$ cat src/rtl/egress_grant.sv
// Egress-side grant arbiter for one output of the 4x4 VOQ crossbar scheduler.
// Grants one requesting ingress round-robin, waits for its accept, then holds the match until xfer_done.
module egress_grant #(
  parameter int N_PORTS        = 4,
  parameter int ACCEPT_TIMEOUT = 3,
  parameter int MAX_ITER       = 2
) (
  input  logic               clk,
  input  logic               reset_n,
  input  logic               sched_start,
  input  logic               egress_busy,
  input  logic [N_PORTS-1:0] ingress_req,
  input  logic [N_PORTS-1:0] ingress_accept,
  input  logic               xfer_done,
  output logic               grant_valid,
  output logic [1:0]         grant_idx,
  output logic [N_PORTS-1:0] grant_onehot,
  output logic               matched,
  output logic               no_match,
  output logic [1:0]         rr_ptr,
  output logic [1:0]         dbg_state
);

  typedef enum logic [1:0] {IDLE = 2'd0, WAIT_ACCEPT = 2'd1, XFER = 2'd2} state_t;

  state_t       r_state, w_state_nxt;
  logic         r_grant_valid, w_valid_nxt;
  logic [1:0]   r_grant_idx, w_idx_nxt;
  logic [3:0]   r_grant_onehot, w_onehot_nxt;
  logic         r_matched, w_matched_nxt;
  logic         r_no_match, w_no_match_nxt;
  logic [1:0]   r_rr_ptr, w_ptr_nxt;
  logic [3:0]   r_declined, w_declined_nxt;
  logic [2:0]   r_iter, w_iter_nxt;
  logic [3:0]   r_timer, w_timer_nxt;
  logic [2:0]   w_pick_idle, w_pick_retry;

  // Returns {found, index}: first requesting, non-declined ingress starting at ptr.
  function automatic logic [2:0] pick(input logic [3:0] req, input logic [3:0] mask,
                                      input logic [1:0] ptr);
    logic [2:0] res;
    logic [1:0] j;
    res = 3'b000;
    for (int d = 3; d >= 0; d--) begin
      j = ptr + 2'(d);
      if (req[j] && !mask[j]) res = {1'b1, j};
    end
    return res;
  endfunction

  assign w_pick_idle  = pick(ingress_req, 4'b0000, r_rr_ptr);
  assign w_pick_retry = pick(ingress_req, r_declined | r_grant_onehot, r_rr_ptr);

  // Handshake: grant_valid/grant_idx is the offer; ingress_accept[grant_idx] high in a
  // WAIT_ACCEPT cycle completes it at that edge, and the match then holds until xfer_done.
  always_comb begin
    w_state_nxt    = r_state;
    w_valid_nxt    = r_grant_valid;
    w_idx_nxt      = r_grant_idx;
    w_matched_nxt  = r_matched;
    w_no_match_nxt = 1'b0;
    w_ptr_nxt      = r_rr_ptr;
    w_declined_nxt = r_declined;
    w_iter_nxt     = r_iter;
    w_timer_nxt    = r_timer;
    case (r_state)
      IDLE: begin
        if (sched_start && !egress_busy) begin
          if (w_pick_idle[2]) begin
            w_state_nxt    = WAIT_ACCEPT;
            w_valid_nxt    = 1'b1;
            w_idx_nxt      = w_pick_idle[1:0];
            w_iter_nxt     = 3'd1;
            w_declined_nxt = 4'b0000;
            w_timer_nxt    = 4'(ACCEPT_TIMEOUT - 1);
          end else begin
            w_no_match_nxt = 1'b1;
          end
        end
      end
      WAIT_ACCEPT: begin
        if (ingress_accept[r_grant_idx]) begin
          w_matched_nxt = 1'b1;
          w_ptr_nxt     = r_grant_idx + 2'd1;
          w_state_nxt   = XFER;
        end else if (r_timer == 4'd0 || !ingress_req[r_grant_idx]) begin
          w_declined_nxt = r_declined | r_grant_onehot;
          if (r_iter < 3'(MAX_ITER) && w_pick_retry[2]) begin
            w_idx_nxt   = w_pick_retry[1:0];
            w_iter_nxt  = r_iter + 3'd1;
            w_timer_nxt = 4'(ACCEPT_TIMEOUT - 1);
          end else begin
            w_valid_nxt    = 1'b0;
            w_no_match_nxt = 1'b1;
            w_state_nxt    = IDLE;
          end
        end else begin
          w_timer_nxt = r_timer - 4'd1;
        end
      end
      XFER: begin
        if (xfer_done) begin
          w_valid_nxt   = 1'b0;
          w_matched_nxt = 1'b0;
          w_state_nxt   = IDLE;
        end
      end
      default: w_state_nxt = IDLE;
    endcase
    w_onehot_nxt = w_valid_nxt ? (4'b0001 << w_idx_nxt) : 4'b0000;
  end

  always_ff @(posedge clk or negedge reset_n) begin
    if (!reset_n) begin
      r_state        <= IDLE;
      r_grant_valid  <= 1'b0;
      r_grant_idx    <= 2'd0;
      r_grant_onehot <= 4'b0000;
      r_matched      <= 1'b0;
      r_no_match     <= 1'b0;
      r_rr_ptr       <= 2'd0;
      r_declined     <= 4'b0000;
      r_iter         <= 3'd0;
      r_timer        <= 4'd0;
    end else begin
      r_state        <= w_state_nxt;
      r_grant_valid  <= w_valid_nxt;
      r_grant_idx    <= w_idx_nxt;
      r_grant_onehot <= w_onehot_nxt;
      r_matched      <= w_matched_nxt;
      r_no_match     <= w_no_match_nxt;
      r_rr_ptr       <= w_ptr_nxt;
      r_declined     <= w_declined_nxt;
      r_iter         <= w_iter_nxt;
      r_timer        <= w_timer_nxt;
    end
  end

  assign grant_valid  = r_grant_valid;
  assign grant_idx    = r_grant_idx;
  assign grant_onehot = r_grant_onehot;
  assign matched      = r_matched;
  assign no_match     = r_no_match;
  assign rr_ptr       = r_rr_ptr;
  assign dbg_state    = r_state;

endmodule

$ cat config.mk
export PLATFORM = asap7
export DESIGN_NAME = egress_grant
export DESIGN_NICKNAME = d
export VERILOG_FILES = /design/src/rtl/egress_grant.sv
export SDC_FILE = /design/constraint.sdc
export NUM_CORES = 1
export LEC_CHECK = 0
export BUFFER_PORTS_ARGS = -buffer_cell BUFx4_ASAP7_75t_R
export CORE_AREA = 2.5 2.5 10 10.2
export CORNER = WC
export DETAILED_ROUTE_END_ITERATION = 16
export DIE_AREA = 0 0 12.5 12.7
export PLACE_DENSITY = 0.77
export SYNTH_ARGS = -nofsm -noshare
export SYNTH_HDL_FRONTEND = slang
export SYNTH_SLANG_ARGS = --single-unit
$ cat constraint.sdc
# times in ps, capacitances in fF
create_clock -name clk -period 1445 [get_ports clk]
set_input_delay 72.25 -clock clk [delete_from_list [all_inputs] [get_ports clk]]
set_output_delay 72.25 -clock clk [all_outputs]
set_load 2 [all_outputs]
==> reports/results.tsv, run 1 <==
stage	metric	value	unit
cells_and_area	commonest non-fill, non-tap cells in the layout	25 x INVx1, 25 x BUFx4, 24 x DFFASRHQNx1, 24 x TIEHIx1, 20 x AO21x1	
sta	final worst-path cycle share	0.469	
power	Cell Pwr Density	3890	nW/µm²
clocking	worst-skew pair later-pin latency	76	ps
routing	initial drt markers	56	
routing	WL M2	219	µm
floorplanning	Die ar.	159	µm²
floorplanning	io pins	26	
cells_and_area	Final Core Density	0.578	
power	P_leak	305	nW
floorplanning	Initial Utilization	0.495	
critical_path	critical path class	reg -> reg	
synth	Synth area leaders	DFFASRHQNx1 34%, AO21x1 6.5%, AND2x2 5.2%, OAI21x1 4.3%, OA21x2 4.2%	
cells_and_area	Syn-to-layout area delta	16.8	%
synth	Post-Syn Area	26.9	µm²
routing	WL M4	56	µm
synth	Netlist cell types	34	
routing	via/cell ratio	6.57	
routing	Top Layer Used	M5	
floorplanning	Core Footprint	54.3	µm²
sta	Final TNS setup	0	ps
synth	post-synth top area cell	DFFASRHQNx1	
routing	routed wl M3	271	µm
floorplanning	# rows	27	
sta	skew final	9.09	ps
cells_and_area	share of cells above drive strength 1	0.316	
sta	Slew Viols, Final	0	
sta	final hold violation count	0	
floorplanning	Die Ht	12.7	µm
worst_hold_path	worst hold path class	in -> async	
sta	Max Freq	1470	MHz
synth	post-synthesis adder-cell area fraction	0	
critical_path	Worst setup EP type	flip-flop	
synth	area fraction of the dominant cell type after synthesis	0.338	
synth	xor and xnor area share after synthesis	0.00597	
global_route	global-route wire length before repair	902	µm
cells_and_area	Final #Nets	267	
power	Worst VDD drop	1.01	mV
cells_and_area	diodes inserted	0	
clocking	CTS tree	built	
synth	register bit total from synthesis	24	
sta	Slew HR	0.163	
clocking	CTS Buf Count	3	
place	port bufs	25	
routing	final antenna-violating net count	0	
clocking	Clk Tree Root Cell	BUFx2	
clocking	H-tree levels	1	
floorplanning	Chip Width	12.5	µm
synth	Yosys Warn Count	1	
global_route	GR Overflow Total	0	
place	Detailed Place HPWL	451	µm
run	max-cap violation count	0	
critical_path	worst-path maximum fanout	21	
clocking	Clock transition at path regs	68	ps
synth	register area share after synthesis	0.338	
sta	# setup viols final	0	
run_status	status	finished clean	
synth	largest family of logic cells by synthesized area	compound AO/OA/AOI/OAI gates	
cells_and_area	Fill cells	304	
routing	via count of the routed design	2017	
routing	Avg WL per Cell	1.85	µm
synth	Synth Instances	209	
routing	Pre-Repair DR Iteration Count	4	
global_route	pin count of the biggest net entering global routing	25	
critical_path	nature of the critical path startpoint	flip-flop	
place	Placer Congestion	0.538	
clocking	# clock sinks	24	
routing	DRT Wirelength	569	µm
synth	Compound-Gate Fraction of Synth Area	0.294	
critical_path	R2R cell count	9	
routing	drt drc	0	
sta	RSZ-0062 raised after global routing	no	
synth	Avg Cell Area, Syn	0.129	µm²
sta	Tmin final	678	ps
sta	Worst-Margin Slew	268	ps
clocking	Post-CTS Resized	0	
synth	simple-gate share of the synthesized area	0.271	
critical_path	CP Data Arrival Time	727	ps
clocking	Max clock buf depth	2	
global_route	gr usage total	0.0432	
global_route	number of global-route vias before repair	1838	
critical_path	Crit path required time	1494	ps
path summary, 6_finish.rpt:
path                            from              end  slack (ps)
max                        rr_ptr[0]  grant_onehot[3]         767
min                          reset_n     dbg_state[0]          18
max reg2reg                rr_ptr[0]  grant_onehot[3]         767
min reg2reg                r_iter[1]        r_iter[1]          78
max in group asynchronous    reset_n    r_declined[1]        1386
min in group clk           xfer_done     dbg_state[1]          22
power breakdown:
part / total [mW] / switching [mW] / internal [mW] / leakage [nW]
clock: 0.00679 / 0.00485 / 0.00194 / 3.89
sequential: 0.0329 / 0.0106 / 0.0223 / 52.0
combinational: 0.0826 / 0.0416 / 0.0407 / 249
total: 0.122 / 0.0571 / 0.0649 / 305
through the flow:
stage | cells | setup WS [ps] | power (mW) | hold WS [ps] | cell area (µm²)
floorplan | 232 | 890 | 0.104 | 44.0 | 27.9
global placement | 302 | 789 | 0.115 | 80.1 | 31.0
detailed placement | 302 | 786 | 0.116 | 81.6 | 31.0
CTS | 307 | 773 | 0.123 | 19.4 | 31.4
global route | 307 | 749 | 0.128 | 14.9 | 31.4
finish | 307 | 767 | 0.122 | 17.8 | 31.4
registers in the layout (all words and copies together) (netlist names):
signal / cells
grant_onehot: 4
r_declined: 4
r_timer: 4
r_iter: 3
dbg_state: 2
grant_idx: 2
rr_ptr: 2
grant_valid: 1
matched: 1
no_match: 1
area by class of cell:
cell class                 instances  area [µm²]  area share
multi-input combinational        145        15.4       0.489
sequential                        24        9.10       0.290
timing repair buffer              26        2.62      0.0836
tap                               54        1.57      0.0501
inverter                          30        1.41      0.0450
tie                               24        1.05      0.0334
clock buffer                       3       0.219     0.00696
clock inverter                     1      0.0729     0.00232
synth_stat cells:
| master | number |
|---|---|
| NAND2x2 | 1 |
| INVx2 | 4 |
| BUFx2 | 3 |
| INVx1 | 25 |
| OA211x2 | 4 |
| DFFASRHQNx1 | 24 |
| NOR3x1 | 4 |
| AOI211x1 | 3 |
| INVx4 | 1 |
| OR4x1 | 2 |
| BUFx6f | 4 |
| XOR2x2 | 1 |
| AO32x1 | 1 |
| NOR2x1 | 11 |
| AO22x1 | 5 |
| OR3x1 | 7 |
| OR2x2 | 4 |
| BUFx3 | 2 |
| AO21x1 | 20 |
| AND4x1 | 3 |
| AOI221x1 | 1 |
| AO221x1 | 2 |
| OA33x2 | 1 |
| AOI21x1 | 7 |
| NAND2x1 | 12 |
| OA21x2 | 11 |
| NOR2x2 | 1 |
| TIEHIx1 | 1 |
| OAI21x1 | 10 |
| AND3x2 | 2 |
| AND2x2 | 16 |
| AND3x1 | 12 |
| AND3x4 | 1 |
| OA31x2 | 3 |
routing by layer:
metal	track usage	vias up
M1	-	780
M2	0.0987	1106
M3	0.0822	113
M4	0.0161	18
M5	0.0132	0
M6	0	0
M7	0	-
cells by family (layout without fill, tap and decap cells):
logic type / Yosys count / count (layout)
AOI/OAI and AO/OA: 68 / 68
other: 1 / 24
DFF: 24 / 24
and+or+nand+nor: 76 / 76
xor gates and xnor gates: 1 / 1
buffers and inverters: 39 / 60
worst max-delay path, stage by stage (launching register included):
cell	delay, ps
DFFASRHQNx1	212
NOR2x2	63
AO22x1	57
AO221x1	55
OR3x1	50
OA31x2	56
NAND2x2	29
AOI211x1	60
INVx4	27
AND3x4	40
what timing repair did:
item                                   in CTS  in global routing
endpoints found under the hold margin      24                  0
hold buffers                                1                  0
setup buffers                               0                  0
No activity file was read; power rests on OpenSTA's default activity.
==> run 2, diff against run 1 <==
==> config.mk (replaced) <==
export PLATFORM = asap7
export DESIGN_NAME = egress_grant
export DESIGN_NICKNAME = d
export VERILOG_FILES = /design/src/rtl/egress_grant.sv
export SDC_FILE = /design/constraint.sdc
export NUM_CORES = 1
export LEC_CHECK = 0
export ABC_AREA = 1
export BUFFER_PORTS_ARGS = -buffer_cell BUFx4_ASAP7_75t_R
export CORE_AREA = 2.5 2.5 10.5 10.7
export CORNER = WC
export DETAILED_ROUTE_END_ITERATION = 16
export DIE_AREA = 0 0 13 13.2
export PLACE_DENSITY = 0.79
export SYNTH_ARGS = -nofsm -noshare
export SYNTH_HDL_FRONTEND = slang
export SYNTH_SLANG_ARGS = --single-unit
==> constraint.sdc (replaced) <==
# times in ps, capacitances in fF
create_clock -name clk -period 590 [get_ports clk]
set_input_delay 29.5 -clock clk [delete_from_list [all_inputs] [get_ports clk]]
set_output_delay 29.5 -clock clk [all_outputs]
set_load 2 [all_outputs]
==> run 2 against run 1 <==
Power grew to 2.7 times the previous value. Cell area grew 16%. Clock-buffer cell count is the same. Synthesized cell count grew 24%. Global-route usage shrank 0.11 points. Critical path type unchanged. Critical endpoint is now r_iter[0].
==> reports/results.tsv, run 2 <==
stage	metric	value	unit
run_status	status	finished clean	
routing	DRT Wirelength	595	µm
cells_and_area	Final #Nets	333	
critical_path	Crit path top cell by count	NOR2x1	
cells_and_area	commonest non-fill, non-tap cells in the layout	48 x INVx1, 33 x NOR2x1, 30 x NAND2x1	
floorplanning	io pins	26	
place	port bufs	25	
synth	synth cell count leaders	48 x INVx1, 33 x NOR2x1, 30 x NAND2x1	
routing	via count of the routed design	2230	
synth	largest family of logic cells by synthesized area	simple AND/OR/NAND/NOR gates	
routing	Avg WL per Cell	1.58	µm
floorplanning	Die Ht	13.2	µm
cells_and_area	Syn-to-layout area delta	19.2	%
place	Detailed Place HPWL	499	µm
critical_path	Crit path required time	643	ps
clocking	H-tree levels	1	
clocking	Clock transition at path regs	67	ps
critical_path	Worst setup EP type	flip-flop	
synth	Synth Instances	260	
sta	Max Freq	1770	MHz
floorplanning	Chip Width	13	µm
global_route	pin count of the biggest net entering global routing	25	
synth	Avg Cell Area, Syn	0.118	µm²
global_route	GR Overflow Total	0	
power	Cell Pwr Density	9170	nW/µm²
sta	Final TNS setup	0	ps
synth	Netlist cell types	31	
critical_path	nature of the critical path startpoint	flip-flop	
critical_path	worst-path maximum fanout	14	
clocking	CTS tree	built	
floorplanning	# rows	29	
synth	Post-Syn Area	30.7	µm²
global_route	number of global-route vias before repair	2082	
sta	RSZ-0062 raised after global routing	no	
power	total power	335	µW
cells_and_area	diodes inserted	0	
synth	Compound-Gate Fraction of Synth Area	0.256	
synth	Yosys Warn Count	1	
sta	final setup margin	24.7	ps
synth	register bit total from synthesis	24	
critical_path	CP Data Arrival Time	618	ps
place	Placer Congestion	0.544	
sta	Slew Viols, Final	0	
synth	Synth async-reset ratio	1.00	
global_route	gr usage total	0.0421	
critical_path	critical path class	reg -> reg	
run	max-cap violation count	0	
power	P_leak	378	nW
sta	final hold violation count	0	
synth	count leader, synth	INVx1	
critical_path	critical path, cell by cell	BUFx10, NOR2x1, NOR2x1, NOR2x1, NOR2x2, NOR2x2, NOR2x1, AOI21x1, NAND2x1, AO21x1, BUFx3, NAND2x1, OA21x2	
synth	simple-gate share of the synthesized area	0.301	
sta	final worst-path cycle share	0.958	
routing	Pre-Repair DR Iteration Count	2	
synth	post-synthesis adder-cell area fraction	0	
floorplanning	Core Footprint	62.2	µm²
global_route	global-route wire length before repair	966	µm
synth	xor and xnor area share after synthesis	0.0266	
critical_path	highest-delay cell along the critical path	DFFASRHQNx1	
synth	area fraction of the dominant cell type after synthesis	0.297	
clocking	# clock sinks	24	
clocking	Clk Tree Root Cell	BUFx2	
synth	Synth area leaders	DFFASRHQNx1 30%, NOR2x1 9.4%, AOI21x1 8.7%, NAND2x1 8.6%, INVx1 6.8%	
clocking	CTS Buf Count	3	
sta	skew final	8.15	ps
worst_hold_path	worst hold path class	in -> reg	
cells_and_area	commonest non-fill, non-tap cell in the layout	INVx1	
sta	Worst-Margin Slew	161	ps
routing	drt drc	0	
sta	WHS	10.4	ps
clocking	Max clock buf depth	2	
floorplanning	Initial Utilization	0.493	
sta	# setup viols final	0	
clocking	worst-skew pair later-pin latency	76	ps
power	Worst VDD drop	2.19	mV
synth	ys flop type	DFFASRHQNx1	
sta	Slew HR	0.496	
floorplanning	Die ar.	172	µm²
synth	post-synth top area cell	DFFASRHQNx1	
critical_path	Buf+Inv Stages, Crit Path	2	
routing	initial drt markers	41	
cells_and_area	share of cells above drive strength 1	0.273	
critical_path	CP peak stage delay	106	ps
routing	via/cell ratio	5.92	
sta	Tmin final	565	ps
place	worst slack at placement	21.9	ps
routing	final antenna-violating net count	0	
critical_path	crit-path leading delay family	simple AND/OR/NAND/NOR gates	
synth	register area share after synthesis	0.297	
## run 2: changes by cell type after synthesis, sizes merged, moves of 4 or more
cell	change
AND3	-10
AO22	-5
AOI21	+16
INV	+24
NAND2	+22
NOR2	+24
NOR3	-4
OA21	-5
OAI21	+5
OAI22	+4
OR3	-5
## run 2: report_power, final
part | switching [mW] | leakage [nW] | internal, mW | total, mW
Sequential | 0.0133 | 50.9 | 0.0487 | 0.0620
Clock | 0.0123 | 3.89 | 0.00476 | 0.0170
Combinational | 0.151 | 323 | 0.105 | 0.256
## run 2: final timing paths
| kind | slack (ps) | cells after the start | to | startpoint |
|---|---|---|---|---|
| min in group asynchronous | 19 | 3 | r_timer[0] | reset_n |
| min reg2reg | 80 | 1 | r_timer[3] | r_timer[3] |
| max | 25 | 13 | r_iter[0] | rr_ptr[0] |
| max in group asynchronous | 527 | 3 | grant_onehot[0] | reset_n |
| min | 10 | 4 | dbg_state[1] | xfer_done |
| max reg2reg | 25 | 13 | r_iter[0] | rr_ptr[0] |
## run 2: per-stage QoR
stage	utilization	instances	area, µm²
floorplan	-	283	31.7
global placement	0.567	363	35.2
detailed placement	0.567	363	35.2
CTS	0.575	370	35.7
global route	0.588	377	36.6
finish	0.588	377	36.6
## run 2: timing repair
item | CTS | global route
gates resized for setup | 0 | 3
hold buffers | 3 | 0
setup buffers | 0 | 7
setup endpoints to repair | 0 | 8
hold endpoints to repair | 26 | 0
## run 2: final cells by class
| class | count | area, µm² |
|---|---|---|
| Fill cell | 346 | 25.6 |
| Multi-Input combinational cell | 173 | 17.9 |
| Sequential cell | 24 | 9.10 |
| Timing Repair Buffer | 40 | 3.81 |
| Inverter | 54 | 2.71 |
| Tap cell | 58 | 1.69 |
| Tie cell | 24 | 1.05 |
| Clock buffer | 3 | 0.219 |
| Clock inverter | 1 | 0.0729 |
## run 2: logic make-up (layout without fill, tap and decap cells)
family	after synthesis	in the layout
other cells	1	24
buf+inv	62	98
xor+xnor	5	5
flops	24	24
compound gates	71	71
simple gates	97	97
## run 2: per-layer routing
metal | vias up | routed length [µm] | GRT usage
M7 | - | 0 | 0
M6 | 0 | 0 | 0
M5 | 0 | 17 | 0.0114
M4 | 14 | 63 | 0.0167
M3 | 115 | 292 | 0.0826
M2 | 1203 | 221 | 0.0937
M1 | 898 | - | -
## run 2: worst register-to-register path: cells and delay by family (launching register included)
family	cells	stage delay, ps
AND/OR/NAND/NOR	8	232
buffers and inverters	2	83
flip-flops	1	106
AO/OA/AOI/OAI	3	122
==> run 3, diff against run 2 <==
--- a/config.mk
+++ b/config.mk
@@ -7,11 +7,11 @@
 export LEC_CHECK = 0
 export ABC_AREA = 1
 export BUFFER_PORTS_ARGS = -buffer_cell BUFx4_ASAP7_75t_R
-export CORE_AREA = 2.5 2.5 10.5 10.7
+export CORE_AREA = 2.5 2.5 11.4 11.6
 export CORNER = WC
 export DETAILED_ROUTE_END_ITERATION = 16
-export DIE_AREA = 0 0 13 13.2
-export PLACE_DENSITY = 0.79
+export DIE_AREA = 0 0 13.9 14.1
+export PLACE_DENSITY = 0.68
 export SYNTH_ARGS = -nofsm -noshare
 export SYNTH_HDL_FRONTEND = slang
 export SYNTH_SLANG_ARGS = --single-unit
==> run 3 against run 2 <==
Sequential share of layout area about the same. Largest cell class unchanged. Non-clock buffer count unchanged. Combinational power barely moved. Wire length up 3.9%. Clock power down 13%. Core utilization down 11 points. Highest routed layer unchanged.
==> reports/results.tsv, run 3 (synthesis gave the netlist of run 2 again) <==
stage	metric	value	unit
run_status	status	finished clean	
sta	Tmin final	556	ps
floorplanning	Core Footprint	76.5	µm²
floorplanning	Die Ht	14.1	µm
clocking	Max clock buf depth	2	
worst_hold_path	Hold Path Stages	4	
critical_path	critical path, cell by cell	BUFx10, INVx6, NAND2x1, NAND2x1, NOR2x2, NOR2x2, NOR2x2, NOR2x1, AOI21x1, BUFx3, NAND3x1, NOR2x1, NOR2x1, OAI21x1, NOR2x1	
sta	RSZ-0062 raised after global routing	no	
clocking	CTS tree	built	
sta	Slew Viols, Final	0	
routing	WL M4	35	µm
sta	skew final	7.66	ps
routing	via count of the routed design	2230	
power	P_leak	377	nW
sta	Final TNS setup	0	ps
critical_path	reg2reg start	rr_ptr[0]	
critical_path	Crit path top cell by count	NOR2x1	
floorplanning	# rows	32	
cells_and_area	post-route cell area	36.5	µm²
floorplanning	Initial Utilization	0.401	
global_route	global-route wire length before repair	1.01	mm
global_route	GR Overflow Total	0	
critical_path	CP Data Arrival Time	602	ps
critical_path	critical path class	reg -> reg	
cells_and_area	Syn-to-layout area delta	19.1	%
worst_hold_path	Worst Hold Path EP	dbg_state[1]	
critical_path	highest-delay cell along the critical path	DFFASRHQNx1	
global_route	gr usage total	0.0390	
cells_and_area	commonest non-fill, non-tap cells in the layout	48 x INVx1, 33 x NOR2x1, 30 x NAND2x1	
place	port bufs	25	
cells_and_area	share of cells above drive strength 1	0.270	
run	max-cap violation count	0	
sta	final worst-path cycle share	0.942	
critical_path	worst-path maximum fanout	11	
sta	final hold violation count	0	
critical_path	Crit path required time	636	ps
clocking	worst-skew pair later-pin latency	72	ps
cells_and_area	Fill cells	434	
routing	Pre-Repair DR Iteration Count	2	
sta	Max Freq	1800	MHz
cells_and_area	Final Core Density	0.477	
floorplanning	Chip Width	13.9	µm
critical_path	CP peak stage delay	104	ps
critical_path	Worst setup EP type	flip-flop	
routing	initial drt markers	50	
clocking	Clock transition at path regs	61	ps
routing	Avg WL per Cell	1.62	µm
critical_path	R2R Setup Slk	34	ps
global_route	pin count of the biggest net entering global routing	25	
floorplanning	Die ar.	196	µm²
power	Worst VDD drop	2.32	mV
place	dpl cell area	35.5	µm²
sta	Worst-Margin Slew	163	ps
routing	DRT Wirelength	618	µm
sta	Slew HR	0.492	
place	Detailed Place HPWL	528	µm
clocking	CTS Buf Count	3	
critical_path	Reg2Reg Capture Point	grant_onehot[1]	
sta	# setup viols final	0	
cells_and_area	Final #Nets	333	
routing	drt drc	0	
routing	routed wl M3	310	µm
clocking	H-tree levels	1	
critical_path	nature of the critical path startpoint	flip-flop	
cells_and_area	diodes inserted	0	
power	Cell Pwr Density	9140	nW/µm²
worst_hold_path	worst hold path class	in -> reg	
routing	WL M2	246	µm
worst_hold_path	hold_sp	xfer_done	
floorplanning	io pins	26	
place	Placer Congestion	0.566	
global_route	number of global-route vias before repair	2092	
cells_and_area	commonest non-fill, non-tap cell in the layout	INVx1	
clocking	# clock sinks	24	
critical_path	R2R cell count	15	
clocking	Clk Tree Root Cell	BUFx2	
routing	final antenna-violating net count	0	
routing	via/cell ratio	5.84	
## run 3: cell count changes in the layout (fill, tap and decap cells not counted), sizes merged
cell | previous run | this run
CKINVDC | 1 | 0
## run 3: metal layers
layer	vias to the layer above	share of wire	track usage
M7	-	0	0
M6	0	0	0
M5	0	0.039	0.0106
M4	22	0.057	0.00882
M3	83	0.50	0.0814
M2	1229	0.40	0.0867
M1	896	-	-
## run 3: cell type report
class	count	area (µm²)	share of cell area
tie cells	24	1.05	0.0288
repair buffers	40	3.86	0.106
multi-input cells	173	17.9	0.490
well taps	64	1.87	0.0511
flip-flops and latches	24	9.10	0.249
inverters	54	2.51	0.0687
clock buffers	3	0.219	0.00599
## run 3: worst max path at each step
stage | from | to | slack [ps] | cells after the start
CTS | rr_ptr[0] | grant_onehot[2] | 18 | 15
floorplan | rr_ptr[0] | grant_onehot[2] | 66 | 15
global route | rr_ptr[0] | grant_onehot[2] | 4 | 14
finish | rr_ptr[0] | grant_onehot[1] | 34 | 15
detailed placement | rr_ptr[0] | grant_onehot[2] | 29 | 15
global placement | rr_ptr[0] | r_timer[1] | 36 | 13
## run 3: through the flow
step	std cells	total power, mW	hold slack [ps]	setup slack [ps]
5_1_grt	382	0.351	12.3	4.20
4_1_cts	376	0.327	13.2	18.5
3_5_place_dp	370	0.311	53.3	29.1
3_3_place_gp	370	0.310	52.8	35.7
2_1_floorplan	283	0.281	1.25	66.2
6_report	382	0.334	15.7	34.3
## run 3: repair_timing
item                       CTS  global route
setup buffers                0             6
setup endpoints to repair    0             6
hold buffers                 3             0
resized for setup            0             2
hold endpoints to repair    26             0
## run 3: power by group
group | switching, mW | internal, mW | leakage (nW) | total [mW]
sequential | 0.0126 | 0.0487 | 50.9 | 0.0614
combinational | 0.152 | 0.105 | 324 | 0.258
clock | 0.0106 | 0.00414 | 2.83 | 0.0148
total | 0.175 | 0.158 | 377 | 0.334
## run 3: worst max-delay path, delay by kind of cell, from the launching register on
kind / cells / cell delay, ps
simple gates: 10 / 250
flops: 1 / 104
buf+inv: 3 / 114
compound gates: 2 / 58
